This design was run with modified .lib files in place of the original ASAP7 PDK's. Gate delays, capacitances and power were changed (see the excerpt below), so these are not the results of the original ASAP7. The PDK's .lef, .gds and wire RC files are unchanged.

`src/rtl/parity_frame_receiver.sv`:
```
// parity_frame_receiver: LSB-first start/data/parity/stop deserialiser with XOR parity check (in: clock, reset, tick, serial_in; out: data_out, data_valid, parity_error, frame_error, busy)
module parity_frame_receiver #(
  parameter int DATA_BITS  = 8,
  parameter int ODD_PARITY = 0
) (
  input  logic                 clock,
  input  logic                 reset,
  input  logic                 tick,
  input  logic                 serial_in,
  output logic [DATA_BITS-1:0] data_out,
  output logic                 data_valid,
  output logic                 parity_error,
  output logic                 frame_error,
  output logic                 busy
);
  localparam int CW = $clog2(DATA_BITS + 1);
  typedef enum logic [1:0] {IDLE, DATA, PARITY, STOP} state_t;
  state_t               state_q;
  logic [DATA_BITS-1:0] shift_q, shift_d;
  logic [CW-1:0]        cnt_q;
  logic                 acc_q, acc_d;
  assign shift_d = DATA_BITS'({serial_in, shift_q} >> 1);
  assign acc_d   = acc_q ^ serial_in;
  always_ff @(posedge clock) begin
    if (reset) begin
      state_q      <= IDLE;
      shift_q      <= '0;
      cnt_q        <= '0;
      acc_q        <= 1'b0;
      data_out     <= '0;
      data_valid   <= 1'b0;
      parity_error <= 1'b0;
      frame_error  <= 1'b0;
      busy         <= 1'b0;
    end else begin
      data_valid   <= 1'b0;
      parity_error <= 1'b0;
      frame_error  <= 1'b0;
      if (tick) begin
        case (state_q)
          IDLE: if (!serial_in) begin
            state_q <= DATA;
            cnt_q   <= '0;
            acc_q   <= (ODD_PARITY != 0);
            busy    <= 1'b1;
          end
          DATA: begin
            shift_q <= shift_d;
            acc_q   <= acc_d;
            cnt_q   <= cnt_q + CW'(1);
            if (cnt_q == CW'(DATA_BITS - 1)) state_q <= PARITY;
          end
          PARITY: begin
            acc_q   <= acc_d;
            state_q <= STOP;
          end
          STOP: begin
            data_out     <= shift_q;
            data_valid   <= 1'b1;
            parity_error <= acc_q;
            frame_error  <= ~serial_in;
            state_q      <= IDLE;
            busy         <= 1'b0;
          end
        endcase
      end
    end
  end
endmodule

```
`config.mk`:
```
export PLATFORM = asap7
export DESIGN_NAME = parity_frame_receiver
export DESIGN_NICKNAME = d
export VERILOG_FILES = /design/src/rtl/parity_frame_receiver.sv
export SDC_FILE = /design/constraint.sdc
export NUM_CORES = 1
export LEC_CHECK = 0
export ABC_AREA = 0
export BUFFER_PORTS_ARGS = -buffer_cell BUFx2_ASAP7_75t_R
export CAP_MARGIN = 20
export CORE_MARGIN = 1
export CORE_UTILIZATION = 46
export CORNER = WC
export CTS_BUF_LIST = BUFx8_ASAP7_75t_R
export CTS_CLUSTER_SIZE = 12
export DETAILED_ROUTE_END_ITERATION = 16
export HOLD_SLACK_MARGIN = 15.0
export PLACE_DENSITY_LB_ADDON = 0.2
export SYNTH_ARGS = -nofsm -noshare
export SYNTH_HDL_FRONTEND = slang
export SYNTH_SLANG_ARGS = --single-unit
export WC_NLDM_LIB_FILES = /design/modified/asap7sc7p5t_AO_RVT_SS_nldm_211120.lib /design/modified/asap7sc7p5t_INVBUF_RVT_SS_nldm_220122.lib /design/modified/asap7sc7p5t_OA_RVT_SS_nldm_211120.lib /design/modified/asap7sc7p5t_SIMPLE_RVT_SS_nldm_211120.lib /design/modified/asap7sc7p5t_SEQ_RVT_SS_nldm_220123.lib
```
`constraint.sdc`:
```
# times in ps, capacitances in fF
create_clock -name clock -period 390 [get_ports clock]
set_input_delay 0 -clock clock [delete_from_list [all_inputs] [get_ports clock]]
set_output_delay 0 -clock clock [all_outputs]
set_load 3 [all_outputs]
```
`asap7_excerpts/config.mk`:
```
# From asap7/config.mk (excerpt)
# A value set with ?= is a default, which the design's own settings replace.
export DONT_USE_CELLS          = *x1p*_ASAP7* *xp*_ASAP7*
export DONT_USE_CELLS          += SDF* ICG*
export IO_PLACER_H             ?= M4
export IO_PLACER_V             ?= M5
export PLACE_DENSITY ?= 0.60
export MIN_ROUTING_LAYER       ?= M2
export MIN_CLK_ROUTING_LAYER   ?= M4
export MAX_ROUTING_LAYER       ?= M7
```
`asap7_excerpts/tech.lef`:
```
# From asap7/lef/asap7_tech_1x_201209.lef (excerpt)
LAYER M1
  TYPE ROUTING ;
  DIRECTION VERTICAL ;
  PITCH 0.036 ;
  WIDTH 0.018 ;
END M1
LAYER M2
  TYPE ROUTING ;
  DIRECTION HORIZONTAL ;
  WIDTH 0.018 ;
  PITCH 0.045 0.036 ;
END M2
LAYER M3
  TYPE ROUTING ;
  DIRECTION VERTICAL ;
  PITCH 0.036 ;
  WIDTH 0.018 ;
END M3
LAYER M4
  TYPE ROUTING ;
  DIRECTION HORIZONTAL ;
  PITCH 0.048 ;
  WIDTH 0.024 ;
END M4
LAYER M5
  TYPE ROUTING ;
  DIRECTION VERTICAL ;
  PITCH 0.048 ;
  WIDTH 0.024 ;
END M5
LAYER M6
  TYPE ROUTING ;
  DIRECTION HORIZONTAL ;
  PITCH 0.064 ;
  WIDTH 0.032 ;
END M6
LAYER M7
  TYPE ROUTING ;
  DIRECTION VERTICAL ;
  PITCH 0.064 ;
  WIDTH 0.032 ;
  TYPE ROUTING ;
  DIRECTION VERTICAL ;
END M7
# From asap7/lef/asap7sc7p5t_28_R_1x_220121a.lef (excerpt)
SITE asap7sc7p5t
  CLASS CORE ;
  SIZE 0.054 BY 0.270 ;
END asap7sc7p5t
```
`asap7_excerpts/setRC.tcl`:
```
# From asap7/setRC.tcl (excerpt)
# Resistance in kohm and capacitance in fF, per um of wire. Final timing uses extracted values instead.
set_layer_rc -layer M2 -resistance 4.62311E-02 -capacitance 1.84542E-01
set_layer_rc -layer M3 -resistance 3.63251E-02 -capacitance 1.53955E-01
set_layer_rc -layer M4 -resistance 2.03083E-02 -capacitance 1.89434E-01
set_layer_rc -layer M5 -resistance 1.93005E-02 -capacitance 1.71593E-01
set_layer_rc -layer M6 -resistance 1.18619E-02 -capacitance 1.76146E-01
set_layer_rc -layer M7 -resistance 1.25311E-02 -capacitance 1.47030E-01
set_wire_rc -signal -resistance 3.23151E-02 -capacitance 1.73323E-01
set_wire_rc -clock -resistance 5.13971E-02 -capacitance 1.44549E-01
```
`asap7_excerpts/modified/cells.lib`:
```
/* modified .lib: these are not the original PDK's values */
/* Excerpt of the modified library that the flow read. Cells: for some kinds of gate, the type with
   the most total area after synthesis (run 1). It also covers part of the worst setup path after
   layout (run 1). Some of that path's arcs have their delay table, with only the index points near
   the path's slews and loads. Of an arc's conditions, only those that set its delay on the path are
   kept. Further tables are examples, with their first few index points only. Units and nominal
   conditions, the same in each file, are given once. Everything else is left out. */
/* /design/modified/asap7sc7p5t_AO_RVT_SS_nldm_211120.lib (modified) */
library (asap7sc7p5t_AO_RVT_SS_nldm_211120) {
  delay_model : table_lookup;
  capacitive_load_unit (1,ff);
  leakage_power_unit : "1pW";
  time_unit : "1ps";
  voltage_unit : "1V";
  nom_voltage : 0.63;
  lu_table_template (delay_template_7x7_x1) {
    variable_1 : input_net_transition;
    variable_2 : total_output_net_capacitance;
  }
  cell (AO21x1_ASAP7_75t_R) {
    area : 0.08748;
    leakage_power () {
      value : 1595.57;
    }
    pin (Y) {
      direction : output;
      function : "(A1 * A2) + (B)";
      max_capacitance : 46.08;
      timing () {
        related_pin : "A1";
        timing_sense : positive_unate;
        timing_type : combinational;
        cell_rise (delay_template_7x7_x1) {
          index_1 ("5, 10, 20");
          index_2 ("0.72, 1.44, 2.88");
          values ( \
            "23.3039, 28.2628, 37.399", \
            "24.4964, 29.4583, 38.5932", \
            "26.8029, 31.7324, 40.8703" \
          );
        }
      }
    }
    pin (A1) {
      direction : input;
      capacitance : 0.565957;
    }
    pin (A2) {
      direction : input;
      capacitance : 0.581077;
    }
    pin (B) {
      direction : input;
      capacitance : 0.582055;
    }
  }
}
/* /design/modified/asap7sc7p5t_INVBUF_RVT_SS_nldm_220122.lib (modified) */
library (asap7sc7p5t_INVBUF_RVT_SS_nldm_211120) {
  lu_table_template (delay_template_7x7_x1) {
    variable_1 : input_net_transition;
    variable_2 : total_output_net_capacitance;
  }
  cell (BUFx6f_ASAP7_75t_R) {
    area : 0.1458;
    leakage_power () {
      value : 4243.28;
    }
    pin (Y) {
      direction : output;
      function : "A";
      max_capacitance : 184.32;
      timing () {
        related_pin : "A";
        timing_sense : positive_unate;
        timing_type : combinational;
        cell_fall (delay_template_7x7_x1) {
          index_1 ("40, 80, 160");
          index_2 ("2.88, 5.76");
          values ( \
            "47.1092, 51.607", \
            "60.4833, 65.3193", \
            "78.126, 83.4691" \
          );
        }
      }
    }
    pin (A) {
      direction : input;
      capacitance : 1.10805;
    }
  }
  cell (INVx1_ASAP7_75t_R) {
    area : 0.04374;
    leakage_power () {
      value : 509.154;
    }
    pin (Y) {
      direction : output;
      function : "!A";
      max_capacitance : 46.08;
    }
    pin (A) {
      direction : input;
      capacitance : 0.526677;
    }
  }
  cell (INVx8_ASAP7_75t_R) {
    area : 0.1458;
    pin (Y) {
      direction : output;
      function : "!A";
      max_capacitance : 368.64;
      timing () {
        related_pin : "A";
        timing_sense : negative_unate;
        timing_type : combinational;
        cell_rise (delay_template_7x7_x1) {
          index_1 ("20, 40, 80");
          index_2 ("5.76, 11.52");
          values ( \
            "17.4103, 23.3159", \
            "22.9434, 31.0742", \
            "30.1882, 41.5411" \
          );
        }
      }
    }
    pin (A) {
      direction : input;
      capacitance : 3.88924;
    }
  }
}
/* /design/modified/asap7sc7p5t_OA_RVT_SS_nldm_211120.lib (modified) */
library (asap7sc7p5t_OA_RVT_SS_nldm_211120) {
  lu_table_template (delay_template_7x7_x1) {
    variable_1 : input_net_transition;
    variable_2 : total_output_net_capacitance;
  }
  power_lut_template (power_template_7x7_x1) {
    variable_1 : input_transition_time;
    variable_2 : total_output_net_capacitance;
  }
  cell (OA211x2_ASAP7_75t_R) {
    area : 0.11664;
    leakage_power () {
      value : 2199.83;
    }
    pin (Y) {
      direction : output;
      function : "(A1 * B * C) + (A2 * B * C)";
      max_capacitance : 92.16;
      timing () {
        related_pin : "B";
        timing_sense : positive_unate;
        timing_type : combinational;
        when : "(A1 * A2 * C)";
        cell_fall (delay_template_7x7_x1) {
          index_1 ("20, 40, 80");
          index_2 ("1.44, 2.88");
          values ( \
            "45.4815, 50.3974", \
            "51.0308, 55.9434", \
            "63.0398, 67.8226" \
          );
        }
      }
      internal_power () {
        related_pin : "C";
        when : "(!A1 * A2 * B)";
        rise_power (power_template_7x7_x1) {
          index_1 ("5, 10");
          index_2 ("1.44, 2.88, 5.76");
          values ( \
            "0.171603, 0.1761, 0.182494", \
            "0.170796, 0.175306, 0.181759" \
          );
        }
      }
    }
    pin (A1) {
      direction : input;
      capacitance : 0.420842;
    }
    pin (A2) {
      direction : input;
      capacitance : 0.447705;
    }
    pin (B) {
      direction : input;
      capacitance : 0.339396;
    }
    pin (C) {
      direction : input;
      capacitance : 0.348895;
    }
  }
}
/* /design/modified/asap7sc7p5t_SIMPLE_RVT_SS_nldm_211120.lib (modified) */
library (asap7sc7p5t_SIMPLE_RVT_SS_nldm_211120) {
  lu_table_template (delay_template_7x7_x1) {
    variable_1 : input_net_transition;
    variable_2 : total_output_net_capacitance;
  }
  power_lut_template (power_template_7x7_x1) {
    variable_1 : input_transition_time;
    variable_2 : total_output_net_capacitance;
  }
  cell (AND3x2_ASAP7_75t_R) {
    area : 0.10206;
    leakage_power () {
      value : 2694.16;
    }
    pin (Y) {
      direction : output;
      function : "(A * B * C)";
      max_capacitance : 92.16;
      timing () {
        related_pin : "B";
        timing_sense : positive_unate;
        timing_type : combinational;
        cell_rise (delay_template_7x7_x1) {
          index_1 ("10, 20");
          index_2 ("1.44, 2.88");
          values ( \
            "49.4403, 57.2726", \
            "52.2837, 60.1178" \
          );
        }
      }
    }
    pin (A) {
      direction : input;
      capacitance : 0.465858;
    }
    pin (B) {
      direction : input;
      capacitance : 0.43306;
    }
    pin (C) {
      direction : input;
      capacitance : 0.460889;
    }
  }
  cell (NAND2x1_ASAP7_75t_R) {
    area : 0.08748;
    leakage_power () {
      value : 571.144;
    }
    pin (Y) {
      direction : output;
      function : "(!A) + (!B)";
      max_capacitance : 46.08;
      timing () {
        related_pin : "B";
        timing_sense : negative_unate;
        timing_type : combinational;
        cell_fall (delay_template_7x7_x1) {
          index_1 ("10, 20, 40");
          index_2 ("0.72, 1.44");
          values ( \
            "12.942, 16.838", \
            "16.5193, 20.9587", \
            "21.3229, 27.4191" \
          );
        }
      }
      internal_power () {
        related_pin : "B";
        rise_power (power_template_7x7_x1) {
          index_1 ("5, 10");
          index_2 ("0.72, 1.44");
          values ( \
            "0.236896, 0.244306", \
            "0.227167, 0.236445" \
          );
        }
      }
    }
    pin (A) {
      direction : input;
      capacitance : 0.924899;
    }
    pin (B) {
      direction : input;
      capacitance : 0.924444;
    }
  }
  cell (NOR2x1_ASAP7_75t_R) {
    area : 0.08748;
    leakage_power () {
      value : 1109.07;
    }
    pin (Y) {
      direction : output;
      function : "(!A * !B)";
      max_capacitance : 46.08;
      timing () {
        related_pin : "A";
        timing_sense : negative_unate;
        timing_type : combinational;
        cell_rise (delay_template_7x7_x1) {
          index_1 ("5, 10");
          index_2 ("0.72, 1.44");
          values ( \
            "15.3392, 20.4543", \
            "17.1345, 22.2875" \
          );
        }
      }
    }
    pin (A) {
      direction : input;
      capacitance : 0.864989;
    }
    pin (B) {
      direction : input;
      capacitance : 0.879202;
    }
  }
  cell (OR3x1_ASAP7_75t_R) {
    area : 0.08748;
    leakage_power () {
      value : 841.218;
    }
    pin (Y) {
      direction : output;
      function : "(A) + (B) + (C)";
      max_capacitance : 46.08;
      timing () {
        related_pin : "A";
        timing_sense : positive_unate;
        timing_type : combinational;
        cell_rise (delay_template_7x7_x1) {
          index_1 ("5, 10");
          index_2 ("0.72, 1.44, 2.88");
          values ( \
            "14.6306, 18.3371, 25.4394", \
            "15.957, 19.6816, 26.8174" \
          );
        }
      }
    }
    pin (A) {
      direction : input;
      capacitance : 0.510736;
    }
    pin (B) {
      direction : input;
      capacitance : 0.47514;
    }
    pin (C) {
      direction : input;
      capacitance : 0.475624;
    }
  }
  cell (XNOR2x2_ASAP7_75t_R) {
    area : 0.16038;
    leakage_power () {
      value : 3345.56;
    }
    pin (Y) {
      direction : output;
      function : "(A * B) + (!A * !B)";
      max_capacitance : 92.16;
      timing () {
        related_pin : "A";
        timing_sense : positive_unate;
        timing_type : combinational;
        when : "B";
        cell_rise (delay_template_7x7_x1) {
          index_1 ("5, 10, 20");
          index_2 ("1.44, 2.88");
          values ( \
            "33.8372, 40.0819", \
            "35.2415, 41.4883", \
            "38.0092, 44.2446" \
          );
        }
      }
    }
    pin (A) {
      direction : input;
      capacitance : 1.07361;
    }
    pin (B) {
      direction : input;
      capacitance : 1.02196;
    }
  }
}
/* /design/modified/asap7sc7p5t_SEQ_RVT_SS_nldm_220123.lib (modified) */
library (asap7sc7p5t_SEQ_RVT_SS_nldm_220123) {
  lu_table_template (delay_template_7x7) {
    variable_1 : input_net_transition;
    variable_2 : total_output_net_capacitance;
  }
  power_lut_template (passive_power_template_7x1) {
    variable_1 : input_transition_time;
  }
  cell (DFFHQNx1_ASAP7_75t_R) {
    area : 0.2916;
    leakage_power () {
      value : 3588.99;
    }
    pin (QN) {
      direction : output;
      function : "IQN";
      max_capacitance : 46.08;
    }
    pin (CLK) {
      direction : input;
      capacitance : 0.455571;
      internal_power () {
        when : "(!D * !QN)";
        fall_power (passive_power_template_7x1) {
          index_1 ("5, 10");
          values ( \
            "0.568641, 0.565991" \
          );
        }
      }
    }
    pin (D) {
      direction : input;
      capacitance : 0.535221;
    }
    ff (IQN,IQNN) {
      clocked_on : "CLK";
      next_state : "!D";
    }
  }
  cell (DFFHQNx2_ASAP7_75t_R) {
    area : 0.30618;
    pin (QN) {
      direction : output;
      function : "IQN";
      max_capacitance : 92.16;
      timing () {
        related_pin : "CLK";
        timing_sense : non_unate;
        timing_type : rising_edge;
        cell_fall (delay_template_7x7) {
          index_1 ("20, 40, 80");
          index_2 ("2.88, 5.76, 11.52");
          values ( \
            "131.227, 150.157, 177.198", \
            "140.058, 158.982, 186.03", \
            "153.72, 172.644, 199.693" \
          );
        }
      }
    }
    pin (CLK) {
      direction : input;
      capacitance : 0.457133;
    }
    pin (D) {
      direction : input;
      capacitance : 0.535582;
    }
    ff (IQN,IQNN) {
      clocked_on : "CLK";
      next_state : "!D";
    }
  }
}
```
(results with the modified .lib)
Use of the excerpt's cells after synthesis (run 1) --
Cells by type:
- DFFHQNx1 | number 27, area of all instances 7.873 sq um
- OA211x2 | number 18, area of all instances 2.100 sq um
- NAND2x1 | number 20, area of all instances 1.750 sq um
- BUFx6f | number 8, area of all instances 1.166 sq um
- INVx1 | number 23, area of all instances 1.006 sq um
- AO21x1 | number 5, area of all instances 0.437 sq um
- NOR2x1 | number 5, area of all instances 0.437 sq um
- OR3x1 | number 5, area of all instances 0.437 sq um
- AND3x2 | number 2, area of all instances 0.204 sq um
- XNOR2x2 | number 1, area of all instances 0.160 sq um
- INVx8 | number 1, area of all instances 0.146 sq um
- other types (18) | number 35, area of all instances 4.112 sq um
- total | number 150, area of all instances 19.829 sq um

Worst setup path after layout (run 1), arc by arc --
Extracted parasitics: loads include the wires, and delays are computed at the effective capacitance, not at the whole load.
Start of the path: kind reg2reg, clock arrival at the launching flip-flop 88.6 ps
Arcs:
- DFFHQNx2 | timing arc CLK -> QN, edges rise -> fall, input wire delay 0.0 ps, slew at the input 35.5 ps, fanout 4, load 3.34 fF, arc delay 141.0 ps, arrival at the output 229.7 ps
- BUFx6f | timing arc A -> Y, edges fall -> fall, input wire delay 0.2 ps, slew at the input 66.1 ps, fanout 1, load 3.99 fF, arc delay 57.5 ps, arrival at the output 287.3 ps
- INVx8 | timing arc A -> Y, edges fall -> rise, input wire delay 0.5 ps, slew at the input 21.7 ps, fanout 6, load 4.58 fF, arc delay 16.5 ps, arrival at the output 304.3 ps
- AND3x2 | timing arc B -> Y, edges rise -> rise, input wire delay 0.5 ps, slew at the input 17.5 ps, fanout 2, load 2.10 fF, arc delay 55.1 ps, arrival at the output 360.0 ps
- BUFx6f | timing arc A -> Y, edges rise -> rise, input wire delay 0.1 ps, slew at the input 33.3 ps, fanout 8, load 6.42 fF, arc delay 45.8 ps, arrival at the output 405.9 ps
- NAND2x1 | timing arc B -> Y, edges rise -> fall, input wire delay 1.0 ps, slew at the input 29.6 ps, fanout 1, load 0.45 fF, arc delay 16.8 ps, arrival at the output 423.8 ps
- OA211x2 | timing arc B -> Y, edges fall -> fall, input wire delay 0.0 ps, slew at the input 21.4 ps, fanout 1, load 0.57 fF, arc delay 42.9 ps, arrival at the output 466.7 ps
At the end point: arrival time 466.7 ps, data required time 478.0 ps, slack 11.2 ps

(results with the modified .lib)
==> summary by stage, run 1 <==
Synthesis
The share of the Yosys chip area taken by registers is around 40%. For this run, asynchronously set or reset flops after synthesis account for 0%. The number of nets in the synthesized netlist is ~150.

Counting flops and latches in the post-synthesis netlist gives 27. The library cell with the largest summed area after synthesis is DFFHQNx1. In the post-synthesis netlist, the biggest area contributors are DFFHQNx1, OA211x2, NAND2x1.

The gate count of the mapped netlist is 150. The warning count from the yosys run is 1. The post-synth design cell area is between 15 and 20 um2. After synthesis, the netlist uses 29 different library cells. Averaged over all synthesized cells, the footprint is 0.132 um2. Of the post-synthesis cell area, the dominant cell type holds roughly two fifths. The most used flip-flop cell after synthesis is DFFHQNx1.

Floorplan
The floorplan step set the die height to 8.57 um. The top-level port count is 16. In this run the horizontal extent of the chip is roughly 8.6 um. For this configuration, the core starts out at a cell density of 46.8%. The core box area is around 42 um2. The die area is around 73 um2. The initialized floorplan defines 24 standard-cell rows.

STA
Setup violations remaining at the end of the flow were counted as 0. In this run the tightest slew margin relative to its limit is just over 60%. The number of failing hold endpoints at the final stage was 0. The final-report max-slew violation count is 0. Across the routed clock network, the largest skew measured is between 3 and 4 ps.

After layout, the worst path uses 97.1% of the clock period. The worst path needs 379 ps of the cycle, external delays included. Hold is met by about 23 ps.

Setup repair after global routing left no endpoint under its margin. For the pin with the worst max-slew slack, the measured transition is ~120 ps. Timing would allow up to 2.64 GHz.

Critical path
Data on the critical path arrives at its endpoint at 467 ps. The critical path goes through BUFx6f, INVx8, AND3x2, BUFx6f, NAND2x1, OA211x2. The endpoint kind of the worst setup timing path is a flop. The worst register-to-register path begins at state_q[0].

The total buffers and inverters traversed by the critical path is 3. The worst register-to-register path has a depth of 6. For the worst setup path, the data required time is 478 ps.

The type of the setup path with the least slack is reg -> reg. The startpoint type of the worst setup path is a flop. The critical path crosses 6 cells after its start point. For this run, the slowest stage of the critical path takes between 100 and 150 ps. The slowest stage of the critical path is the DFFHQNx2 cell. Grouping stages by cell kind, the critical path spends the most delay in flip-flops. The most numerous cell type found on the critical path is BUFx6f. The critical path starts at state_q[0]. The highest net fanout along the worst path is 8.

Placed design
The congestion estimate from routability-driven global placement came to between 0.4 and 0.5. The half-perimeter wire length after placement is roughly 180 um. Counting tap cells, the placed design contains a total of 190 instances.

Input and output buffers added on the ports amount to 15.

Pwr
Summed over all nets, the switching power comes to 0.0277 mW. The internal power of the cells totals approximately 0.12 mW. The part of the total power dissipated in the clock network is between 30% and 40%. In this run, the combinational gates consume around a tenth of the power.

The switching fraction of total power is 18.7%. For this design the static power due to leakage is 249 nW. Power spread over the standard cell area amounts to around 7000 nW/um2. The worst IR drop on VDD is ~1.7 mV. Sequential cells burn slightly below 60% of the power.

GRT
For this run, the total global-route usage over all layers was measured as ~4.7%. The first global-routing pass estimated 448 um of wire. The via count of the first global-routing pass is ~1100. The maximum number of pins on one net before global-route repair is 20. The total overflow reported by the global router is 0.

Final layout
The area taken by multi-input logic gates is between 7 and 8 um2. From synthesis to final layout, the design area changed by 6.76%. The final layout contains approximately 160 nets. The number of fill cells is roughly 250. The sequential cell area is roughly 7.9 um2. The library cell used most frequently in the layout, excluding fill and tap cells, is DFFHQNx1. The final standard cell count with taps included and fillers excluded is between 200 and 250. 0 antenna diodes ended up in the layout. In the layout the commonest cells are DFFHQNx1, INVx1, BUFx2. The fraction of final layout cells sized beyond drive strength 1 is between 40% and 50%.

Routing
The post-detailed-route DRC marker count is 0. The remaining number of nets flagged by the antenna check after routing is 0. The final route contains 1099 vias. The total routed wirelength is 260 um. The violation count after the first detailed-route iteration is 32. After detailed routing, the average wire length per cell comes to 1.27 um. The number of vias per cell is about 5.4. The first-pass iteration count of the detailed router is 2.

Min path
The start point of the worst min-delay path is tick. The path class of the tightest hold or removal check is in -> reg. The worst hold path cell count is 5.

Clock network
The number of buffers between clock root and the deepest sink is 2. The clock tree from TritonCTS is built. The register clock-pin slew on the reported worst setup and hold paths is between 30 and 40 ps. The number of H-tree levels is 1. The clock tree root driver cell is BUFx8. The later-pin clock latency in the skew report is roughly 89 ps.

The tree built by TritonCTS fans out to 27 sinks. The number of clock buffers added by TritonCTS is 3.

Outcome
The flow ran to the end, and the final reports show no timing, DRC or antenna violations.

Run
The tool flagged a number of max-cap violations equal to 0.
## power by group through the flow
stage | combinational, mW | clock (mW) | sequential (mW)
3_5_place_dp | 0.0115 | 0 | 0.0892
5_1_grt | 0.0146 | 0.0513 | 0.0855
6_report | 0.0140 | 0.0483 | 0.0855
3_3_place_gp | 0.0115 | 0 | 0.0891
4_1_cts | 0.0133 | 0.0492 | 0.0857
2_1_floorplan | 0.0117 | 0 | 0.0890
## kinds of logic after synthesis
group                     synth area share, %
AOI/OAI and AO/OA                        17.6
xor gates and xnor gates                0.809
buffers and inverters                    22.4
DFF                                      39.7
and+or+nand+nor                          19.4
## area by class of cell
type / count / area share [%]
Sequential cell: 27 / 37.3
Tap cell: 48 / 6.61
Multi-Input combinational cell: 71 / 36.0
Clock buffer: 3 / 2.48
Clock inverter: 1 / 0.344
Inverter: 26 / 6.20
Timing Repair Buffer: 28 / 11.1
## sequential cells by signal, summed over array words and instances, names as in the netlist
register and cells:
acc_q 1, busy 1, cnt_q 4, data_out 8, data_valid 1, frame_error 1, parity_error 1, shift_q 8
state_q 2
## what timing repair did
item,4_1_cts,5_1_grt
setup endpoints to repair,1,5
hold endpoints to repair,8,0
resized for setup,0,1
hold buffers,7,0
setup buffers,2,1
## through the flow
step	area, um2	setup slack, ps	TNS (ps)	power, mW	utilization [%]
after floorplan	19.9	-11.8	-84.6	0.101	-
after global placement	19.7	4.88	0	0.101	46.6
after detailed placement	19.7	-2.31	-2.31	0.101	46.6
after CTS	21.0	2.30	0	0.148	49.6
after global routing	21.2	4.06	0	0.151	50.0
final	21.2	11.2	0	0.148	50.0
## worst register-to-register path: stages, from the launching register on
cell      delay (ps)
DFFHQNx2         141
BUFx6f            58
INVx8             17
AND3x2            56
BUFx6f            46
NAND2x1           18
OA211x2           43
## synth_stat cells (2+ instances only)
cell type	number
OA21x2	2
AO21x1	5
BUFx6f	8
AND3x2	2
BUFx3	6
AO32x1	2
OA211x2	18
NOR2x1	5
BUFx12f	3
DFFHQNx1	27
BUFx2	9
OR3x1	5
INVx1	23
NAND2x1	20
## routing by layer
metal / global-route usage [%] / routed length [um] / up-vias
M1: - / - / 480
M3: 8.57 / 116 / 31
M7: 0 / 0 / -
M2: 10.5 / 118 / 576
M6: 0 / 0 / 0
M5: 2.36 / 11 / 0
M4: 1.48 / 13 / 12
## final timing paths
path	endpoint	slack, ps
worst max-delay path	shift_q[3]	11
worst min-delay path	state_q[1]	23
worst max register to register	shift_q[3]	11
worst min register to register	parity_error	113
Note: power is estimated with default switching activity, not from simulation.
==> inputs of run 2 (changes only) <==
- MAX_ROUTING_LAYER: unset -> M5
- clock period: 390 -> 370 ps (I/O delays scaled with it)
(results with the modified .lib)
==> summary by stage, run 2 (synthesis gave the netlist of run 1 again) <==
Floorplan
The core box area is 42.3 um2. The width of the die is around 8.6 um. The height of the die is 8.57 um. The die covers ~73 um2. The top-level port count is 16.

Once the floorplan was initialized, standard cells occupied between 40% and 50% of the core. The number of core rows is 24.

Critical path
Traced cell by cell, the critical path runs through BUFx6f, INVx8, AND3x4, BUFx12f, NAND2x1, OA211x2. The slowest stage cell on the critical path is DFFHQNx2. The worst register-to-register path begins at state_q[0]. The type of the setup path with the least slack is reg -> reg. On the worst path, the slowest cell contributes a delay of around 140 ps. STA classifies the critical path startpoint as a flop.

The highest net fanout along the worst path is 8. The number of cells traversed by the worst register-to-register path is 6. The start point of the critical path is state_q[0].

For the worst setup path, the data arrival time is ~450 ps. The most critical setup path has its endpoint at shift_q[3]. The worst setup path is captured at a flop. In this run the register-to-register setup slack is between 5 and 6 ps. The endpoint of the lowest-slack register-to-register path is shift_q[3]. The critical path runs through a total of 6 cells.

The endpoint required time on the critical path is ~460 ps. On the critical path the largest part of the delay comes from flip-flops. The total buffers and inverters traversed by the critical path is 3.

STA
The final-report max-slew violation count is 0. The worst path meets setup with 5.28 ps of slack. The clock arrives with around 3.6 ps of skew. After routing, the total negative slack on setup checks comes to 0 ps.

The minimum clock period is 365 ps. For this run, the top clock speed supported by timing is between 2 and 3 GHz. The number of failing hold endpoints at the final stage came to 0.

Measured against its own limit, the worst slew margin works out to about 66%. Setup repair after global routing left no endpoint under its margin. The post-route worst hold slack is 30.8 ps. The total of endpoints with negative setup slack in the final report is 0. The pin slew with the least headroom to its limit is roughly 110 ps. The ratio of final minimum period to clock period is between 90% and 100%.

Final layout
The area growth from synthesis to final layout is 8.68%. The count of antenna diodes in the layout is 0. In the layout the commonest cells are DFFHQNx1, BUFx2, INVx1. The area taken by multi-input logic gates is about 7.8 um2. The net total in the final layout is about 160.

The fraction of final layout cells sized beyond drive strength 1 is a little over two fifths. The number of fill cells is 233. The sequential cell area is just under 8 um2. The finished layout cell area is approximately 22 um2. The end-of-flow core utilization is 50.9%. In the final layout, the registers with the most flip-flops are data_out: 8 flops, shift_q: 8 flops, cnt_q: 4 flops.

Min path
The worst hold path cell count is 5. The worst hold path belongs to the class in -> reg.

Routing
The total via count after detailed routing is 1160. For this run, design rule violations remaining after detail routing come to 0. The violation count after the first detailed-route iteration is 25. Dividing the detail-routed wire length by the instance count gives approximately 1.4 um.

The count of nets left with antenna violations once routing finished came out at 0. After detailed routing, the number of vias per cell comes to around 5.6. After detailed routing, the total wire length is between 200 and 300 um. The first-pass iteration count of the detailed router is 2.

Clock network
The clock tree root driver cell is BUFx8. The register clock-pin slew on the reported worst setup and hold paths is about 34 ps. In this run, CTS created clock tree buffers numbering 3. The later-pin clock latency in the skew report is 88 ps. The number of buffers between clock root and the deepest sink is 2. The clock sink count is 27. CTS built an H-tree with a depth of 1. The clock tree from TritonCTS is built.

Placed design
The number of port buffers is 15. The final estimated routing congestion in global placement is 0.487. The pre-CTS setup slack is -13.3 ps. Summed over all nets, the half-perimeter wirelength after detailed placement is roughly 190 um. In this run the cell area measured after placement is approximately 20 um2.

GRT
The first global-routing pass estimated slightly below 500 um of wire. Entering global routing, the biggest net connects 15 pins. For this run the aggregate overflow at the end of global routing stands at 0.

Global routing consumed, over all layers together, about 6.5% of the routing resources. The via count of the first global-routing pass is 1137.

Run
Across the run, the number of max-cap violations was 0.

Pwr
The worst IR drop on VDD is 2.20 mV. The total power density per cell area is 7170 nW/um2. The analysis attributes to cell leakage a power of 257 nW.

Outcome
The run finished with clean final reports.
==> run 2: final cells by class <==
cell class | count | share of cell area (%)
Clock inverter | 1 | 0.203
Clock buffer | 3 | 2.44
Inverter | 26 | 6.09
Multi-Input combinational cell | 72 | 36.4
Sequential cell | 27 | 36.6
Timing Repair Buffer | 30 | 11.8
Tap cell | 48 | 6.50
==> run 2: per-stage QoR <==
stage / cells / power, mW
after floorplan: 150 / 0.107
after global placement: 194 / 0.107
after detailed placement: 194 / 0.107
after CTS: 208 / 0.155
after global routing: 207 / 0.158
final: 207 / 0.154
==> run 2: worst min path at each step <==
stage                       endpoint  slack (ps)  startpoint
final                          acc_q          31   serial_in
after global placement         acc_q          46       reset
after floorplan           state_q[1]          -8       reset
after CTS                 state_q[0]          30   serial_in
after global routing           acc_q          31   serial_in
after detailed placement  state_q[1]          48       reset
==> run 2: what timing repair did <==
item                                    4_1_cts  5_1_grt
endpoints found under the setup margin       10        4
hold buffers                                  7        0
cloned                                        1        0
pin swaps                                     0        2
setup buffers                                 2        0
resized for setup                             2        2
hold endpoints to repair                      8        0
==> run 2: routing by layer <==
layer / vias to the layer above / share of wire [%] / global-route usage (%) / wire (um)
M3: 35 / 49 / 9.92 / 140
M2: 622 / 42 / 11.1 / 119
M1: 488 / - / - / -
M4: 15 / 4.9 / 1.10 / 14
M7: - / 0 / - / 0
M5: 0 / 3.5 / 1.90 / 10
M6: 0 / 0 / - / 0
==> run 2: worst reg2reg max path, stage delays in order, from the launching register on <==
cell,delay (ps)
DFFHQNx2,140
BUFx6f,58
INVx8,16
AND3x4,52
BUFx12f,39
NAND2x1,15
OA211x2,43
==> run 2: power by group <==
part / internal (mW) / switching [mW]
Clock: 0.0289 / 0.0199
Combinational: 0.00883 / 0.00641
Sequential: 0.0884 / 0.00171
Total: 0.126 / 0.0280
==> inputs of run 3 (changes only) <==
- ABC_AREA: 0 -> 1
- clock period: 370 -> 320 ps (I/O delays scaled with it)
(results with the modified .lib)
==> summary by stage, run 3 <==
Run
The max-capacitance violation count is 0.

Synthesis
The most used flip-flop cell after synthesis is DFFHQNx1. By instance count, the leading cell after synthesis is OA21x2. The cell area that synthesis handed to floorplanning was 18.4 um2. The unique cell type count in the Yosys netlist is 25. The library cell with the largest summed area after synthesis is DFFHQNx1.

The area share of the leading cell type in the synthesized netlist is approximately 43%. In this run, synthesis produced a sequential element count of 27. Counting instances in the post-synthesis netlist gives the leading cell types as OA21x2, DFFHQNx1, INVx1. The fraction of the yosys area taken by sequential cells is between 40% and 50%. Counting every net in the synthesized netlist gives around 140.

Ranked by total cell area, the synthesized netlist is headed by DFFHQNx1, OA21x2, INVx1. The gate count of the mapped netlist is 140. Of all flip-flops after synthesis, the portion carrying an async set or reset was 0%. A synthesized cell averages around 0.13 um2. For this run, the number of Yosys warnings is 1.

Routing
The wire length on M3 is about 160 um. The length of routed M4 wiring is roughly 13 um. For this run, design rule violations remaining after detail routing come to 0. Routed signal wires occupy layers up through M5. In the routed layout, each cell is associated on average with a via count of ~5.5.

The violation count after the first detailed-route iteration is 5. After detailed routing, the total wire length is about 300 um. The first-pass iteration count of the detailed router is 2. The remaining number of nets flagged by the antenna check after routing is 0. For this block, wires on M2 add up to 123 um. The average routed wire per standard cell is around 1.4 um.

For this block, the via count after detailed routing is ~1200.

STA
The relative slew slack is around 71%. For the pin with the worst max-slew slack, the measured transition is approximately 90 ps. Setup repair after global routing could not meet its margin everywhere. The smallest clock period supported by the final layout is computed as around 350 ps. The final-report max-slew violation count is 0. The clock skew after layout is around 7.4 ps. Once routing completed, OpenROAD measured the worst setup slack at -32.8 ps.

The fmax is 2.83 GHz. Final hold analysis gives a worst-case slack of around 36 ps. The number of failing hold endpoints at the final stage is 0.

After layout, the worst path uses 110% of the clock period. Setup violations remaining at the end of the flow were counted as 26. The setup TNS is -421 ps.

Final layout
The most common library cell in the layout ignoring fill and taps is OA21x2. From synthesis to final layout, the design area changed by 26.3%. The final standard cell count with taps included and fillers excluded is approximately 220. The largest registers in the layout are data_out: 8 flops, shift_q: 8 flops, cnt_q: 4 flops. Leaving out fill and tap cells, the most frequent cells in the layout are OA21x2, BUFx2, INVx1, DFFHQNx1, OAI21x1. The count of antenna diodes in the layout is 0. After routing the design area is 23.2 um2. Cells fill ~60% of the core in the end. The post-route netlist has between 50% and 60% of its cells at a drive strength greater than 1.

The final layout contains ~180 nets.

Clock network
The number of clock buffers inserted by TritonCTS is 3. The clock tree from TritonCTS is built. Counting along the longest clock path gives a buffer depth of 2. The register clock-pin slew on the reported worst setup and hold paths is 43 ps. The clock tree root driver cell is BUFx8. The later-pin clock latency in the skew report is between 90 and 100 ps. The number of H-tree levels is 1. The clock sink count is 27.

Critical path
The maximum cell stage delay along the critical path is between 150 and 200 ps. The cell occurring most often along the worst timing path is OAI21x1. On the critical path, the stage with the largest delay is an instance of DFFHQNx2. The critical path arrival is around 420 ps. The endpoint kind of the worst setup timing path is a flop. The critical path goes through NAND2x2, BUFx3, OAI21x1, AOI21x1, OAI21x1, NOR2x1. The type of the setup path with the least slack is reg -> reg.

For the worst setup path, the data required time is ~390 ps. The startpoint type of the worst setup path is a flop. In this run the worst path has a maximum fanout of 4.

Pwr
Dividing total power by cell area gives a power density of ~8600 nW/um2. The leakage power is between 300 and 400 nW. Across the VDD grid, the largest voltage drop is around 3.3 mV. Overall power consumption after layout is estimated at approximately 0.2 mW.

Floorplan
The width of the die is 8.32 um. The top-level port count is 16. The floorplan step set the die height to 8.32 um. The floorplan has 23 rows. The core region is 38.9 um2. The floorplan step defined a die boundary enclosing 69.2 um2. The starting density of the core is 47.2%.

Outcome
The flow ran to the end, but the final reports show violations. The checks that failed: setup timing.

GRT
Global routing consumed, over all layers together, 7.75% of the routing resources. The first global-routing pass estimated roughly 520 um of wire. Summed over all layers, the global routing overflow is 0. The via count of the first global-routing pass is approximately 1200. Entering global routing, the biggest net connects 19 pins.

Placed design
During placement, the flow inserted port buffers numbering 15. Prior to clock tree synthesis, the placed netlist has a worst setup slack of -55.8 ps. In this run the cell area measured after placement is 21.0 um2. The congestion estimate from routability-driven global placement came to 0.497. Detailed placement ended at an HPWL of between 200 and 250 um.

The number of placed instances, taps included, is 206.

Min path
The type of the worst min-delay path is in -> reg.
[run 3: what timing repair did]
item | 4_1_cts | 5_1_grt
cloned | 3 | 0
endpoints found under the setup margin | 26 | 26
gates resized for setup | 8 | 4
hold endpoints to repair | 27 | 0
hold buffers | 8 | 0
pin swaps | 7 | 5
setup buffers | 0 | 1
[run 3: worst paths after layout]
check / from / endpoint / slack (ps) / depth (start not counted)
worst max register to register: state_q[0] / acc_q / -33 / 6
worst min register to register: shift_q[7] / shift_q[6] / 109 / 2
worst min-delay path: tick / data_out[4] / 36 / 5
worst max-delay path: state_q[0] / acc_q / -33 / 6
[run 3: logic make-up (layout without fill, tap and decap cells)]
group / after synthesis / after routing / synth area share, %
AO/OA/AOI/OAI: 52 / 53 / 30.1
XOR/XNOR: 1 / 1 / 0.873
buffers and inverters: 36 / 69 / 12.1
flip-flops: 27 / 27 / 42.9
AND/OR/NAND/NOR: 24 / 26 / 14.0
[run 3: where the power goes]
group / leakage, nW / total (mW) / internal, mW / switching, mW
Combinational: 219 / 0.0306 / 0.0162 / 0.0141
Clock: 8.79 / 0.0626 / 0.0354 / 0.0272
Sequential: 80.8 / 0.107 / 0.104 / 0.00218
[run 3: cell type report]
type	count	area, um2
Clock inverter	1	0.321
Inverter	31	1.62
Sequential cell	27	7.90
Fill cell	224	15.7
Multi-Input combinational cell	80	8.81
Tap cell	46	1.34
Timing Repair Buffer	34	2.68
Clock buffer	3	0.525
[run 3: layer usage]
metal	GRT usage, %	up-vias
M7	-	-
M6	-	0
M5	1.92	0
M4	1.59	10
M3	12.6	35
M2	12.6	651
M1	-	518
[run 3: worst max-delay path: cells and delay by family (launching register included)]
kind	cells	cell delay [ps]
simple gates	2	69
flops	1	162
buf+inv	1	50
compound gates	3	49
